The PDK used here is IHP SG13G2 with a modified .lib file: the timing, capacitance and power values were changed, while the .lef, .gds and wire RC files are unchanged. All results below are for the modified .lib, and differ from what the original PDK gives.

===== config.mk =====
export PLATFORM = ihp-sg13g2
export DESIGN_NAME = contador_ud_param
export DESIGN_NICKNAME = d
export VERILOG_FILES = /design/src/rtl/contador_ud_param.sv
export SDC_FILE = /design/constraint.sdc
export NUM_CORES = 1
export LEC_CHECK = 0
export BUFFER_PORTS_ARGS = -buffer_cell sg13g2_buf_2
export CORE_AREA = 20 20 83 86
export CTS_CLUSTER_SIZE = 6
export DETAILED_ROUTE_END_ITERATION = 8
export DIE_AREA = 0 0 103 106
export LIB_FILES = /design/modified/sg13g2_stdcell_typ_1p20V_25C.lib
export PLACE_DENSITY_LB_ADDON = 0.05
export SLEW_MARGIN = 20
export SYNTH_ARGS = -nofsm -noshare
export SYNTH_HDL_FRONTEND = slang
export SYNTH_SLANG_ARGS = --single-unit

===== constraint.sdc =====
create_clock -name clk -period 0.8 [get_ports clk]
set_input_delay 0.08 -clock clk [delete_from_list [all_inputs] [get_ports clk]]
set_output_delay 0.08 -clock clk [all_outputs]
set_load 0.005 [all_outputs]

===== src/rtl/contador_ud_param.sv =====
// contador_ud_param: modular up/down counter with load, optional Gray output, tc and wrap.
// Define CONTADOR_UD_SAT_EN to saturate at the count boundaries instead of wrapping.
module contador_ud_param #(
    parameter int WIDTH     = 3,
    parameter int MODULO    = 8,
    parameter int RESET_VAL = 0,
    parameter int GRAY      = 0
) (
    input  logic             clk,
    input  logic             rst_n,
    input  logic             en,
    input  logic             up,
    input  logic             load,
    input  logic [WIDTH-1:0] load_val,
    output logic [WIDTH-1:0] ea,
    output logic [WIDTH-1:0] pe,
    output logic             tc,
    output logic             wrap
);
    localparam logic [WIDTH-1:0] MAX = WIDTH'(MODULO - 1);
    localparam logic [WIDTH-1:0] RST = WIDTH'(RESET_VAL);
    localparam logic [WIDTH:0]   MOD = (WIDTH+1)'(MODULO);

    logic [WIDTH-1:0] cnt, nxt, step, clip;
    logic             at_top, at_bot;

    function automatic logic [WIDTH-1:0] enc(input logic [WIDTH-1:0] v);
        return (GRAY != 0) ? (v ^ (v >> 1)) : v;
    endfunction

    always_comb begin
        at_top = (cnt == MAX);
        at_bot = (cnt == '0);
        tc     = en & ~load & (up ? at_top : at_bot);
        // Loads beyond the modulus clip so unreachable states stay unreachable
        clip   = ({1'b0, load_val} >= MOD) ? MAX : load_val;
`ifdef CONTADOR_UD_SAT_EN
        step   = tc ? cnt : (up ? cnt + 1'b1 : cnt - 1'b1);
`else
        step   = up ? (at_top ? '0 : cnt + 1'b1) : (at_bot ? MAX : cnt - 1'b1);
`endif
        nxt    = load ? clip : (en ? step : cnt);
    end

    always_ff @(posedge clk or negedge rst_n)
        if (!rst_n) cnt <= RST;
        else        cnt <= nxt;

`ifdef CONTADOR_UD_SAT_EN
    assign wrap = 1'b0;
`else
    always_ff @(posedge clk or negedge rst_n)
        if (!rst_n) wrap <= 1'b0;
        else        wrap <= tc;
`endif

    assign ea = enc(cnt);
    assign pe = enc(nxt);
endmodule


===== ihp-sg13g2_excerpts/config.mk =====
# Excerpt of ihp-sg13g2/config.mk
# A value set with ?= is a default, which the design's own settings replace.
export DONT_USE_CELLS += \
sg13g2_lgcp_1 \
sg13g2_sighold \
sg13g2_slgcp_1 \
sg13g2_dfrbp_2
export IO_PLACER_V ?= Metal2
export IO_PLACER_H ?= Metal3
export MIN_ROUTING_LAYER    ?= Metal2
export MAX_ROUTING_LAYER    ?= Metal5

===== ihp-sg13g2_excerpts/tech.lef =====
# Excerpt of ihp-sg13g2/lef/sg13g2_tech.lef
LAYER Metal2
  TYPE ROUTING ;
  DIRECTION VERTICAL ;
  PITCH 0.48 ;
  WIDTH 0.20 ;
END Metal2
LAYER Metal3
  TYPE ROUTING ;
  DIRECTION HORIZONTAL ;
  PITCH 0.42 ;
  WIDTH 0.20 ;
END Metal3
LAYER Metal4
  TYPE ROUTING ;
  DIRECTION VERTICAL ;
  PITCH 0.48 ;
  WIDTH 0.20 ;
END Metal4
LAYER Metal5
  TYPE ROUTING ;
  DIRECTION HORIZONTAL ;
  PITCH 0.42 ;
  WIDTH 0.20 ;
END Metal5
# Excerpt of ihp-sg13g2/lef/sg13g2_stdcell.lef
SITE CoreSite
  CLASS CORE ;
  SIZE 0.48 BY 3.78 ;
END CoreSite

===== ihp-sg13g2_excerpts/setRC.tcl =====
# Excerpt of ihp-sg13g2/setRC.tcl
# kohm/um and pF/um, for estimates until the routed wires are extracted.
set_layer_rc -layer Metal2 -resistance 2.53519E-03 -capacitance 1.69121E-04
set_layer_rc -layer Metal3 -resistance 1.54329E-03 -capacitance 1.82832E-04
set_layer_rc -layer Metal4 -resistance 6.31424E-04 -capacitance 1.66454E-04
set_layer_rc -layer Metal5 -resistance 6.84051E-04 -capacitance 8.57431E-05
set_wire_rc -signal -resistance 2.07259E-03 -capacitance 1.73072E-04
set_wire_rc -clock -resistance 2.48603E-03 -capacitance 1.44812E-04

===== ihp-sg13g2_excerpts/modified/cells.lib =====
/* modified .lib (not the original values) */
/* An excerpt, not the whole library; the values are the modified ones that the flow read. Cells:
   for some kinds of gate, the type with the most total area after synthesis (run 1). It also covers
   part of the worst setup path after synthesis (run 1). Some of that path's arcs have their delay
   table, with only the index points near the path's slews and loads. Of an arc's conditions, only
   those that set its delay on the path are kept. Further tables are examples, with their first few
   index points only. Everything else is left out. */
/* /design/modified/sg13g2_stdcell_typ_1p20V_25C.lib (modified) */
library (sg13g2_stdcell_typ_1p20V_25C) {
  delay_model : table_lookup;
  capacitive_load_unit (1,pf);
  leakage_power_unit : "1pW";
  time_unit : "1ns";
  voltage_unit : "1V";
  nom_voltage : 1.2;
  power_lut_template (POWER_7x7ds1) {
    variable_1 : input_transition_time;
    variable_2 : total_output_net_capacitance;
  }
  lu_table_template (TIMING_DELAY_7x7ds1) {
    variable_1 : input_net_transition;
    variable_2 : total_output_net_capacitance;
  }
  power_lut_template (passive_POWER_7x1ds1) {
    variable_1 : input_transition_time;
  }
  cell (sg13g2_a21oi_1) {
    area : 9.072;
    cell_leakage_power : 87.0025;
    pin (Y) {
      direction : "output";
      function : "!((A1*A2)+B1)";
      timing () {
        related_pin : "A1";
        timing_sense : negative_unate;
        timing_type : combinational;
        cell_rise (TIMING_DELAY_7x7ds1) {
          index_1 ("0.0186, 0.0966, 0.174");
          index_2 ("0.001, 0.0234");
          values ( \
            "0.0337753, 0.128666", \
            "0.0523064, 0.152037", \
            "0.0624504, 0.171685" \
          );
        }
      }
    }
    pin (A1) {
      direction : "input";
      capacitance : 0.00265225;
    }
    pin (A2) {
      direction : "input";
      capacitance : 0.00268355;
    }
    pin (B1) {
      direction : "input";
      capacitance : 0.0025329;
    }
  }
  cell (sg13g2_and3_1) {
    area : 12.7008;
    cell_leakage_power : 140.796;
    pin (X) {
      direction : "output";
      function : "(A*B*C)";
      timing () {
        related_pin : "A";
        timing_sense : positive_unate;
        timing_type : combinational;
        cell_rise (TIMING_DELAY_7x7ds1) {
          index_1 ("0.0186, 0.0966, 0.174");
          index_2 ("0.001, 0.0234");
          values ( \
            "0.0485462, 0.0893743", \
            "0.065718, 0.106822", \
            "0.0782185, 0.120151" \
          );
        }
      }
    }
    pin (A) {
      direction : "input";
      capacitance : 0.00268786;
    }
    pin (B) {
      direction : "input";
      capacitance : 0.00266527;
    }
    pin (C) {
      direction : "input";
      capacitance : 0.00267383;
    }
  }
  cell (sg13g2_dfrbpq_1) {
    area : 48.9888;
    cell_leakage_power : 357.361;
    pin (Q) {
      direction : "output";
      function : "IQ";
      timing () {
        related_pin : "CLK";
        timing_sense : non_unate;
        timing_type : rising_edge;
        cell_rise (TIMING_DELAY_7x7ds1) {
          index_1 ("0.0186, 0.0966, 0.174");
          index_2 ("0.0234, 0.039");
          values ( \
            "0.172814, 0.2066", \
            "0.202568, 0.236445", \
            "0.222495, 0.256363" \
          );
        }
      }
    }
    pin (CLK) {
      direction : "input";
      capacitance : 0.00210496;
      internal_power () {
        rise_power (passive_POWER_7x1ds1) {
          index_1 ("0.0186, 0.0966, 0.174");
          values ( \
            "0.00850604, 0.00820859, 0.00822891" \
          );
        }
      }
    }
    pin (D) {
      direction : "input";
      capacitance : 0.00107891;
    }
    pin (RESET_B) {
      direction : "input";
      capacitance : 0.00386586;
    }
    ff (IQ,IQN) {
      clear : "RESET_B'";
      clocked_on : "CLK";
      next_state : "D";
    }
  }
  cell (sg13g2_mux2_1) {
    area : 18.144;
    cell_leakage_power : 219.242;
    pin (X) {
      direction : "output";
      function : "(!S*A0)+(S*A1)";
      timing () {
        related_pin : "A0";
        timing_sense : positive_unate;
        timing_type : combinational;
        cell_rise (TIMING_DELAY_7x7ds1) {
          index_1 ("0.0186, 0.0966");
          index_2 ("0.001, 0.0234, 0.039");
          values ( \
            "0.0396589, 0.0751092, 0.0973921", \
            "0.0574862, 0.0931036, 0.115435" \
          );
        }
      }
    }
    pin (A0) {
      direction : "input";
      capacitance : 0.0030308;
    }
    pin (A1) {
      direction : "input";
      capacitance : 0.00314422;
    }
    pin (S) {
      direction : "input";
      capacitance : 0.00550484;
    }
  }
  cell (sg13g2_nand2_1) {
    area : 7.2576;
    cell_leakage_power : 72.3086;
    pin (Y) {
      direction : "output";
      function : "!(A*B)";
      timing () {
        related_pin : "B";
        timing_sense : negative_unate;
        timing_type : combinational;
        cell_fall (TIMING_DELAY_7x7ds1) {
          index_1 ("0.0186, 0.0966");
          index_2 ("0.001, 0.0234, 0.039");
          values ( \
            "0.0329572, 0.120485, 0.180347", \
            "0.0561127, 0.155156, 0.215756" \
          );
        }
      }
    }
    pin (A) {
      direction : "input";
      capacitance : 0.00242418;
    }
    pin (B) {
      direction : "input";
      capacitance : 0.00250162;
    }
  }
  cell (sg13g2_nor3_1) {
    area : 9.072;
    cell_leakage_power : 54.1979;
    pin (Y) {
      direction : "output";
      function : "!(A+B+C)";
      timing () {
        related_pin : "A";
        timing_sense : negative_unate;
        timing_type : combinational;
        cell_rise (TIMING_DELAY_7x7ds1) {
          index_1 ("0.0186, 0.0966");
          index_2 ("0.001, 0.0234");
          values ( \
            "0.0568073, 0.203945", \
            "0.0757316, 0.224208" \
          );
        }
      }
    }
    pin (A) {
      direction : "input";
      capacitance : 0.00225823;
    }
    pin (B) {
      direction : "input";
      capacitance : 0.00226669;
    }
    pin (C) {
      direction : "input";
      capacitance : 0.00217407;
    }
  }
  cell (sg13g2_o21ai_1) {
    area : 9.072;
    cell_leakage_power : 78.5168;
    pin (Y) {
      direction : "output";
      function : "!((A1+A2)*B1)";
      timing () {
        related_pin : "A2";
        timing_sense : negative_unate;
        timing_type : combinational;
        cell_rise (TIMING_DELAY_7x7ds1) {
          index_1 ("0.0186, 0.0966");
          index_2 ("0.001, 0.0234");
          values ( \
            "0.0327509, 0.121164", \
            "0.0492225, 0.141116" \
          );
        }
      }
      internal_power () {
        related_pin : "B1";
        rise_power (POWER_7x7ds1) {
          index_1 ("0.0186, 0.0966");
          index_2 ("0.001, 0.0234");
          values ( \
            "0.0019678, 0.00256453", \
            "0.00178959, 0.00229028" \
          );
        }
      }
    }
    pin (A1) {
      direction : "input";
      capacitance : 0.00252866;
    }
    pin (A2) {
      direction : "input";
      capacitance : 0.00250545;
    }
    pin (B1) {
      direction : "input";
      capacitance : 0.00240722;
    }
  }
  cell (sg13g2_or4_1) {
    area : 14.5152;
    cell_leakage_power : 88.1174;
    pin (X) {
      direction : "output";
      function : "(A+B+C+D)";
      timing () {
        related_pin : "A";
        timing_sense : positive_unate;
        timing_type : combinational;
        cell_rise (TIMING_DELAY_7x7ds1) {
          index_1 ("0.0186, 0.0966, 0.174");
          index_2 ("0.001, 0.0234, 0.039");
          values ( \
            "0.063497, 0.12896, 0.170493", \
            "0.103992, 0.169311, 0.210859", \
            "0.131975, 0.198455, 0.239851" \
          );
        }
      }
    }
    pin (A) {
      direction : "input";
      capacitance : 0.00279488;
    }
    pin (B) {
      direction : "input";
      capacitance : 0.00269692;
    }
    pin (C) {
      direction : "input";
      capacitance : 0.00266154;
    }
    pin (D) {
      direction : "input";
      capacitance : 0.00257287;
    }
  }
  cell (sg13g2_xnor2_1) {
    area : 14.5152;
    cell_leakage_power : 83.7498;
    pin (Y) {
      direction : "output";
      function : "!(A^B)";
      timing () {
        related_pin : "A";
        timing_sense : positive_unate;
        timing_type : combinational;
        when : "B";
        cell_rise (TIMING_DELAY_7x7ds1) {
          index_1 ("0.0186, 0.0966");
          index_2 ("0.001, 0.0234");
          values ( \
            "0.0590691, 0.114131", \
            "0.0841671, 0.140027" \
          );
        }
      }
      internal_power () {
        related_pin : "B";
        rise_power (POWER_7x7ds1) {
          index_1 ("0.0186, 0.0966");
          index_2 ("0.001, 0.0234");
          values ( \
            "0.00851149, 0.00847611", \
            "0.00815069, 0.00831938" \
          );
        }
      }
    }
    pin (A) {
      direction : "input";
      capacitance : 0.00494718;
    }
    pin (B) {
      direction : "input";
      capacitance : 0.00447771;
    }
  }
  cell (sg13g2_xor2_1) {
    area : 14.5152;
    pin (X) {
      direction : "output";
      function : "(A^B)";
      timing () {
        related_pin : "B";
        timing_sense : positive_unate;
        timing_type : combinational;
        when : "!A";
        cell_fall (TIMING_DELAY_7x7ds1) {
          index_1 ("0.0186, 0.0966, 0.174");
          index_2 ("0.001, 0.0234");
          values ( \
            "0.0655812, 0.11492", \
            "0.0908642, 0.141373", \
            "0.108081, 0.15986" \
          );
        }
      }
    }
    pin (A) {
      direction : "input";
      capacitance : 0.00505584;
    }
    pin (B) {
      direction : "input";
      capacitance : 0.00451934;
    }
  }
}

The following results are with the modified .lib, not the original.
Use of the excerpt's cells after synthesis (run 1) --
Cells by type:
- dfrbpq_1 | count 4, area 196.0 µm²
- xnor2_1 | count 3, area 43.5 µm²
- o21ai_1 | count 3, area 27.2 µm²
- nand2_1 | count 3, area 21.8 µm²
- mux2_1 | count 1, area 18.1 µm²
- or4_1 | count 1, area 14.5 µm²
- xor2_1 | count 1, area 14.5 µm²
- and3_1 | count 1, area 12.7 µm²
- a21oi_1 | count 1, area 9.1 µm²
- nor3_1 | count 1, area 9.1 µm²
- types not in the excerpt (2) | count 2, area 20.0 µm²
- total | count 21, area 386.5 µm²

Worst setup path after synthesis (run 1), arc by arc --
Ideal clock, no wire load.
Start of the path: path kind reg-to-reg, clock arrival at the launching flip-flop 0.0000 ns
Arc by arc:
- dfrbpq_1 | arc CLK->Q, edge in and out rise->rise, input slew 0.0000 ns, load capacitance 0.0248 pF, cell delay 0.1687 ns
- xnor2_1 | arc A->Y, edge in and out rise->rise, input slew 0.0848 ns, load capacitance 0.0026 pF, cell delay 0.0843 ns
- nand2_1 | arc B->Y, edge in and out rise->fall, input slew 0.0467 ns, load capacitance 0.0044 pF, cell delay 0.0554 ns
- xor2_1 | arc B->X, edge in and out fall->fall, input slew 0.0378 ns, load capacitance 0.0024 pF, cell delay 0.0748 ns
- o21ai_1 | arc A2->Y, edge in and out fall->rise, input slew 0.0330 ns, load capacitance 0.0061 pF, cell delay 0.0560 ns
At the end point: arrival time 0.4393 ns, required time 0.7010 ns, path slack 0.2617 ns

The following results are with the modified .lib, not the original.
==> reports/summary.md, run 1 <==
Timing
- **Worst Tran Pin Value** 0.0955 ns
- **final worst path period share** 87.7%
- **max-fanout violation count** 0
- **unrepaired setup endpoints after global routing** false
- **number of hold violations in the final report** 0
- **largest clock skew in the final design** 0.0000250 ns
- **post-route worst setup slack** 0.0987 ns
- **post-layout min period** 0.701 ns
- **Max-Slew Margin vs Limit** 96.2%
- **highest clock rate** 1.43 GHz
- **post-route setup TNS** 0 ns
- **final setup vio count** 0
- **max-slew violation count** 0

CTS
- **number of buffers created by CTS** 3
- **quantity of hold-fixing buffers added after cts** 0
- **Num Clock Sinks** 4
- **buffer cell driving the clock tree root** sg13g2_buf_2
- **insertion delay to the later sink of the worst-skew pair** 0.10 ns
- **H-tree depth** 1
- **clock slew at reported path FFs** 0.02 ns
- **CTS tree** built
- **buffer depth of the longest clock path** 2

Drt
- **Remaining DRCs** 0
- **1st-iter DRT viols** 13
- **total Metal4 wirelength after detailed routing** 0 um
- **total wire length after detailed routing** 1.20 mm
- **Detail Route Antenna Nets** 0
- **total vias in the final route** 205
- **post-detailed-route wirelength per cell** 30.6 um
- **wire length the detailed router placed on Metal2** 583 um
- **post-detailed-route via-to-cell ratio** 5.26
- **router iterations before antenna repair** 3
- **Metal3 WL post-DR** 611 um

Placed design
- **DP Cell Count** 36
- **post-place setup slack** 0.141 ns
- **final weighted congestion in routability-driven placement** 0.512
- **IO buf count** 15
- **detailed placement HPWL** 1.04 mm
- **instance area after placement** 523 um2

Synth
- **Cell Area, Synth** 386 um2
- **Warnings, synthesis** 1
- **Seq/Total Area, Yosys** 50.7%
- **distinct cell type count after synthesis** 12
- **Avg Cell Area, Syn** 18.4 um2
- **syn nets** 29
- **number of storage elements in the synthesis netlist** 4
- **Post-Syn Instances** 21

Critical path
- **reg-to-reg critical path startpoint** ea[0]
- **Critical Path AT** 0.62 ns
- **launch point of the worst path** ea[1]
- **required arrival time at the worst endpoint** 0.72 ns
- **Critical Setup Path Class** reg2out
- **cell-by-cell listing of the critical path** or4_1 -> a21oi_1 -> buf_2
- **CP max stage delay** 0.20 ns
- **crit-path max FO** 6
- **critical path launch point type** register
- **CP max-delay cell** sg13g2_or4_1
- **kind of end point of the critical path** primary output

Floorplanning
- **tap cells** 0
- **die height** 106 um
- **number of cell rows** 16
- **core area** 0.00377 mm2
- **Die W** 103 um
- **initial core utilization** 10.2%
- **overall die area** 0.0109 mm2
- **count of boundary I/O pins** 16

Global route
- **initial antenna violation count** 0
- **overall overflow remaining after global route** 0
- **aggregate global-route resource usage** 1.76%
- **vias in the first global route** 244
- **largest net degree at the start of global routing** 8
- **first-pass GRT wire length** 1.79 mm

Hold path
- **hold path start** load_val[1]
- **Hold/Removal Path Class** in2reg

Final layout
- **Layout Area Growth over Synthesis** 42.7%
- **final instance area** 552 um2
- **Final #Nets** 49
- **share of layout cells above drive strength 1** 48.7%
- **Post-Layout Cell Count** 39
- **number of inserted diodes** 0
- **fillers** 286
- **top library cells by usage in the layout, fill and taps aside** sg13g2_buf_2 (18), sg13g2_xnor2_1 (3), sg13g2_nand2_1 (3), sg13g2_o21ai_1 (3), sg13g2_dfrbpq_1 (3)
- **commonest non-fill, non-tap cell in the layout** sg13g2_buf_2

Power
- **internal cell power** 0.373 mW
- **combinational fraction of design power** 21.7%
- **pwr dens** 863 mW/mm2
- **VDD IR max** 0.629 mV
- **switching fraction of total power** 21.5%
- **Clock power frac** 24.8%
- **leakage** 88.4 nW
- **net switching power** 0.102 mW
- **sequential power share** 53.4%

Run status
- **outcome** finished clean

Job
- **count of max-cap constraint violations** 0

[final timing paths]
path	to	slack [ns]	cells past startpoint
setup / recovery	tc	0.1	3
hold / removal	ea[1]	0.11	3
setup reg to reg	ea[1]	0.25	4
hold reg to reg	wrap	0.28	2
max in group asynchronous	wrap	0.66	1
min in group asynchronous	ea[0]	0.12	1
[per-layer routing]
layer | GRT usage [%] | share of wire [%] | up-vias
Metal5 | 0 | 0 | -
Metal4 | 0 | 0 | 0
Metal3 | 3.06 | 51 | 0
Metal2 | 4.14 | 49 | 91
Metal1 | - | - | 114
[synthesized netlist by cell type]
master,n,share of area [%]
sg13g2_xor2_1,1,3.8
sg13g2_dfrbpq_1,4,51
sg13g2_nand2_1,3,5.6
sg13g2_and3_1,1,3.3
sg13g2_mux2_1,1,4.7
sg13g2_o21ai_1,3,7.0
sg13g2_nor3_1,1,2.3
sg13g2_or4_1,1,3.8
sg13g2_xnor2_1,3,11
sg13g2_nand2b_1,1,2.3
sg13g2_nand4_1,1,2.8
sg13g2_a21oi_1,1,2.3
[cells by family after synthesis]
family	count (synthesis)	synth area share, %
muxes	1	4.69
and+or+nand+nor	8	20.2
DFF	4	50.7
xor gates and xnor gates	4	15.0
AOI/OAI and AO/OA	4	9.39
[registers in the layout (all words and copies together), names as in the netlist]
| name | cells |
|---|---|
| wrap | 1 |
| ea | 3 |
[per-stage QoR]
step | util, % | total power [mW] | hold WS, ns
2_1_floorplan | - | 0.291 | 0.146
3_3_place_gp | 13.8 | 0.363 | 0.216
3_5_place_dp | 13.8 | 0.364 | 0.220
4_1_cts | 14.6 | 0.484 | 0.108
5_1_grt | 14.6 | 0.513 | 0.104
6_report | 14.6 | 0.476 | 0.107
[what timing repair did]
action	CTS	global route
endpoints found under the setup margin	0	1
resized for setup	0	1
setup buffers	0	0
[area by class of cell]
cell class                 instances  area [um2]  area share, %
clock buffer                       3        27.2           4.93
timing repair buffer              15         136           24.7
multi-input combinational         17         191           34.5
sequential                         4         198           35.9
[worst max-delay path: cells and delay by family (launching register included)]
family / cells / cell delay [ns]
and+or+nand+nor: 1 / 0.20
DFF: 1 / 0.17
buffers and inverters: 1 / 0.07
AOI/OAI and AO/OA: 1 / 0.07
[power by group through the flow]
stage | clock network [mW] | registers [mW] | logic [mW]
floorplan | 0 | 0.248 | 0.0425
global placement | 0 | 0.255 | 0.108
detailed placement | 0 | 0.255 | 0.109
CTS | 0.121 | 0.255 | 0.108
global route | 0.135 | 0.260 | 0.118
finish | 0.118 | 0.254 | 0.103
Note: power is estimated with default switching activity, not from simulation.
==> run 2: changes to the inputs <==
Settings changed: SETUP_SLACK_MARGIN from default to 0.5.
The following results are with the modified .lib, not the original.
==> reports/summary.md, run 2 (synthesis results as in run 1) <==
Global route
- **first-pass GRT wire length** 1.86 mm, +4.4%
- **initial antenna violation count** 0, unchanged
- **overall overflow remaining after global route** 0, unchanged
- **largest net degree at the start of global routing** 7, -1
- **vias in the first global route** 263, +7.8%
- **aggregate global-route resource usage** 1.82%, +0.058 points

Job
- **count of max-cap constraint violations** 0, unchanged

Floorplanning
- **tap cells** 0, unchanged
- **initial core utilization** 10.2%, unchanged
- **overall die area** 0.0109 mm2, unchanged
- **Die W** 103 um, unchanged
- **number of cell rows** 16, unchanged
- **die height** 106 um, unchanged
- **count of boundary I/O pins** 16, unchanged
- **core area** 0.00377 mm2, unchanged

Timing
- **largest clock skew in the final design** 0.00302 ns, +0.00299 ns
- **Worst Tran Pin Value** 0.101 ns, +0.00519 ns
- **final worst path period share** 84.0%, -3.6 points
- **number of hold violations in the final report** 0, unchanged
- **post-layout min period** 0.672 ns, -0.0290 ns
- **final setup vio count** 0, unchanged
- **unrepaired setup endpoints after global routing** true
- **post-route setup TNS** 0 ns, unchanged
- **highest clock rate** 1.49 GHz, +4.3%
- **Max-Slew Margin vs Limit** 96.0%, -0.21 points
- **max-slew violation count** 0, unchanged
- **max-fanout violation count** 0, unchanged

Power
- **Clock power frac** 25.5%, +0.7 points
- **combinational fraction of design power** 28.2%, +6.5 points
- **internal cell power** 0.430 mW, +15%
- **sequential power share** 46.3%, -7.1 points
- **Pwr Total** 0.548 mW, +15%
- **pwr dens** 853 mW/mm2, -1.1%
- **VDD IR max** 1.05 mV, +67%
- **switching fraction of total power** 21.4%, -0.077 points
- **leakage** 85.6 nW, -3.2%
- **net switching power** 0.117 mW, +15%

Final layout
- **FF+latch area** 201 um2, +1.8%
- **Layout Area Growth over Synthesis** 66.2%
- **commonest non-fill, non-tap cell in the layout** sg13g2_buf_2
- **number of flip-flops in the largest register** 3, unchanged
- **top library cells by usage in the layout, fill and taps aside** sg13g2_buf_2 (17), sg13g2_buf_1 (6)
- **number of inserted diodes** 0, unchanged
- **final core utilization** 17.0%, +2.4 points
- **fillers** 291, +1.7%
- **share of layout cells above drive strength 1** 50.0%, +1.3 points
- **area of the multi-input gates** 196 um2, +2.9%
- **Final #Nets** 55, +12%

Placed design
- **detailed placement HPWL** 1.00 mm, -3.7%
- **IO buf count** 15, unchanged
- **final weighted congestion in routability-driven placement** 0.507, -0.98%

Drt
- **Metal3 WL post-DR** 686 um, +12%
- **total Metal4 wirelength after detailed routing** 0 um, unchanged
- **Detail Route Antenna Nets** 0, unchanged
- **router iterations before antenna repair** 3, unchanged
- **1st-iter DRT viols** 19, +6
- **total wire length after detailed routing** 1.21 mm, +0.92%
- **wire length the detailed router placed on Metal2** 520 um, -11%
- **post-detailed-route via-to-cell ratio** 4.93, -6.1%
- **post-detailed-route wirelength per cell** 26.2 um, -14%
- **total vias in the final route** 227, +11%
- **Remaining DRCs** 0, unchanged

Hold path
- **Hold/Removal Path Class** in2reg
- **hold path start** load_val[2]

CTS
- **quantity of hold-fixing buffers added after cts** 0, unchanged
- **number of buffers created by CTS** 3, unchanged
- **buffer depth of the longest clock path** 2, unchanged
- **buffer cell driving the clock tree root** sg13g2_buf_2
- **Num Clock Sinks** 4, unchanged
- **H-tree depth** 1, unchanged
- **clock slew at reported path FFs** 0.02 ns, about the same
- **insertion delay to the later sink of the worst-skew pair** 0.11 ns, about the same
- **CTS tree** built

Critical path
- **Critical Path AT** 0.59 ns, -0.03 ns
- **kind of end point of the critical path** primary output
- **required arrival time at the worst endpoint** 0.72 ns, about the same
- **Critical Setup Path Class** reg2out
- **critical path launch point type** register
- **launch point of the worst path** ea[0]
- **reg-to-reg critical path startpoint** ea[0]
- **crit-path max FO** 5, -1

Run status
- **outcome** finished clean

## run 2: layout make-up
type	count	share of cell area [%]
clock buffers	4	5.37
multi-input cells	17	30.5
flip-flops and latches	4	31.4
repair buffers	21	32.8
## run 2: worst max-delay path, stage by stage (launching register included)
cell and delay (ns):
sg13g2_dfrbpq_2 0.15, sg13g2_xnor2_1 0.07, sg13g2_nand2_1 0.05, sg13g2_xor2_1 0.08, sg13g2_o21ai_1 0.06, sg13g2_buf_2 0.07
## run 2: repair_timing
action | 4_1_cts | 5_1_grt
pin swaps | 1 | 3
gates cloned | 0 | 0
setup endpoints to repair | 12 | 12
setup buffers | 4 | 2
resized for setup | 3 | 1
## run 2: path summary, 6_finish.rpt
path                       slack (ns)  depth (start not counted)  endpoint
setup / recovery                 0.13                          5     pe[1]
hold / removal                   0.10                          2     ea[2]
setup reg to reg                 0.28                          4     ea[1]
hold reg to reg                  0.28                          2      wrap
max in group asynchronous        0.66                          1     ea[0]
min in group asynchronous        0.12                          1     ea[2]
## run 2: per-layer routing
layer   track usage [%]  vias up  part of all wire, %
Metal4                0        0                    0
Metal5                0        -                    0
Metal2             3.36      100                   43
Metal3             3.82        0                   57
Metal1                -      127                    -
## run 2: power groups by stage
| stage | logic (mW) | clock network (mW) | registers [mW] |
|---|---|---|---|
| floorplan | 0.0437 | 0 | 0.251 |
| global placement | 0.113 | 0 | 0.255 |
| detailed placement | 0.110 | 0 | 0.256 |
| CTS | 0.139 | 0.146 | 0.252 |
| global route | 0.170 | 0.165 | 0.257 |
| finish | 0.155 | 0.140 | 0.253 |
## run 2: metrics by stage
step	hold slack [ns]	cells	area, um2	worst slack, ns
finish	0.104	46	642	0.128
floorplan	0.142	21	396	0.294
global route	0.0923	46	642	0.0732
CTS	0.100	44	613	0.124
detailed placement	0.212	36	532	0.213
global placement	0.211	36	532	0.218
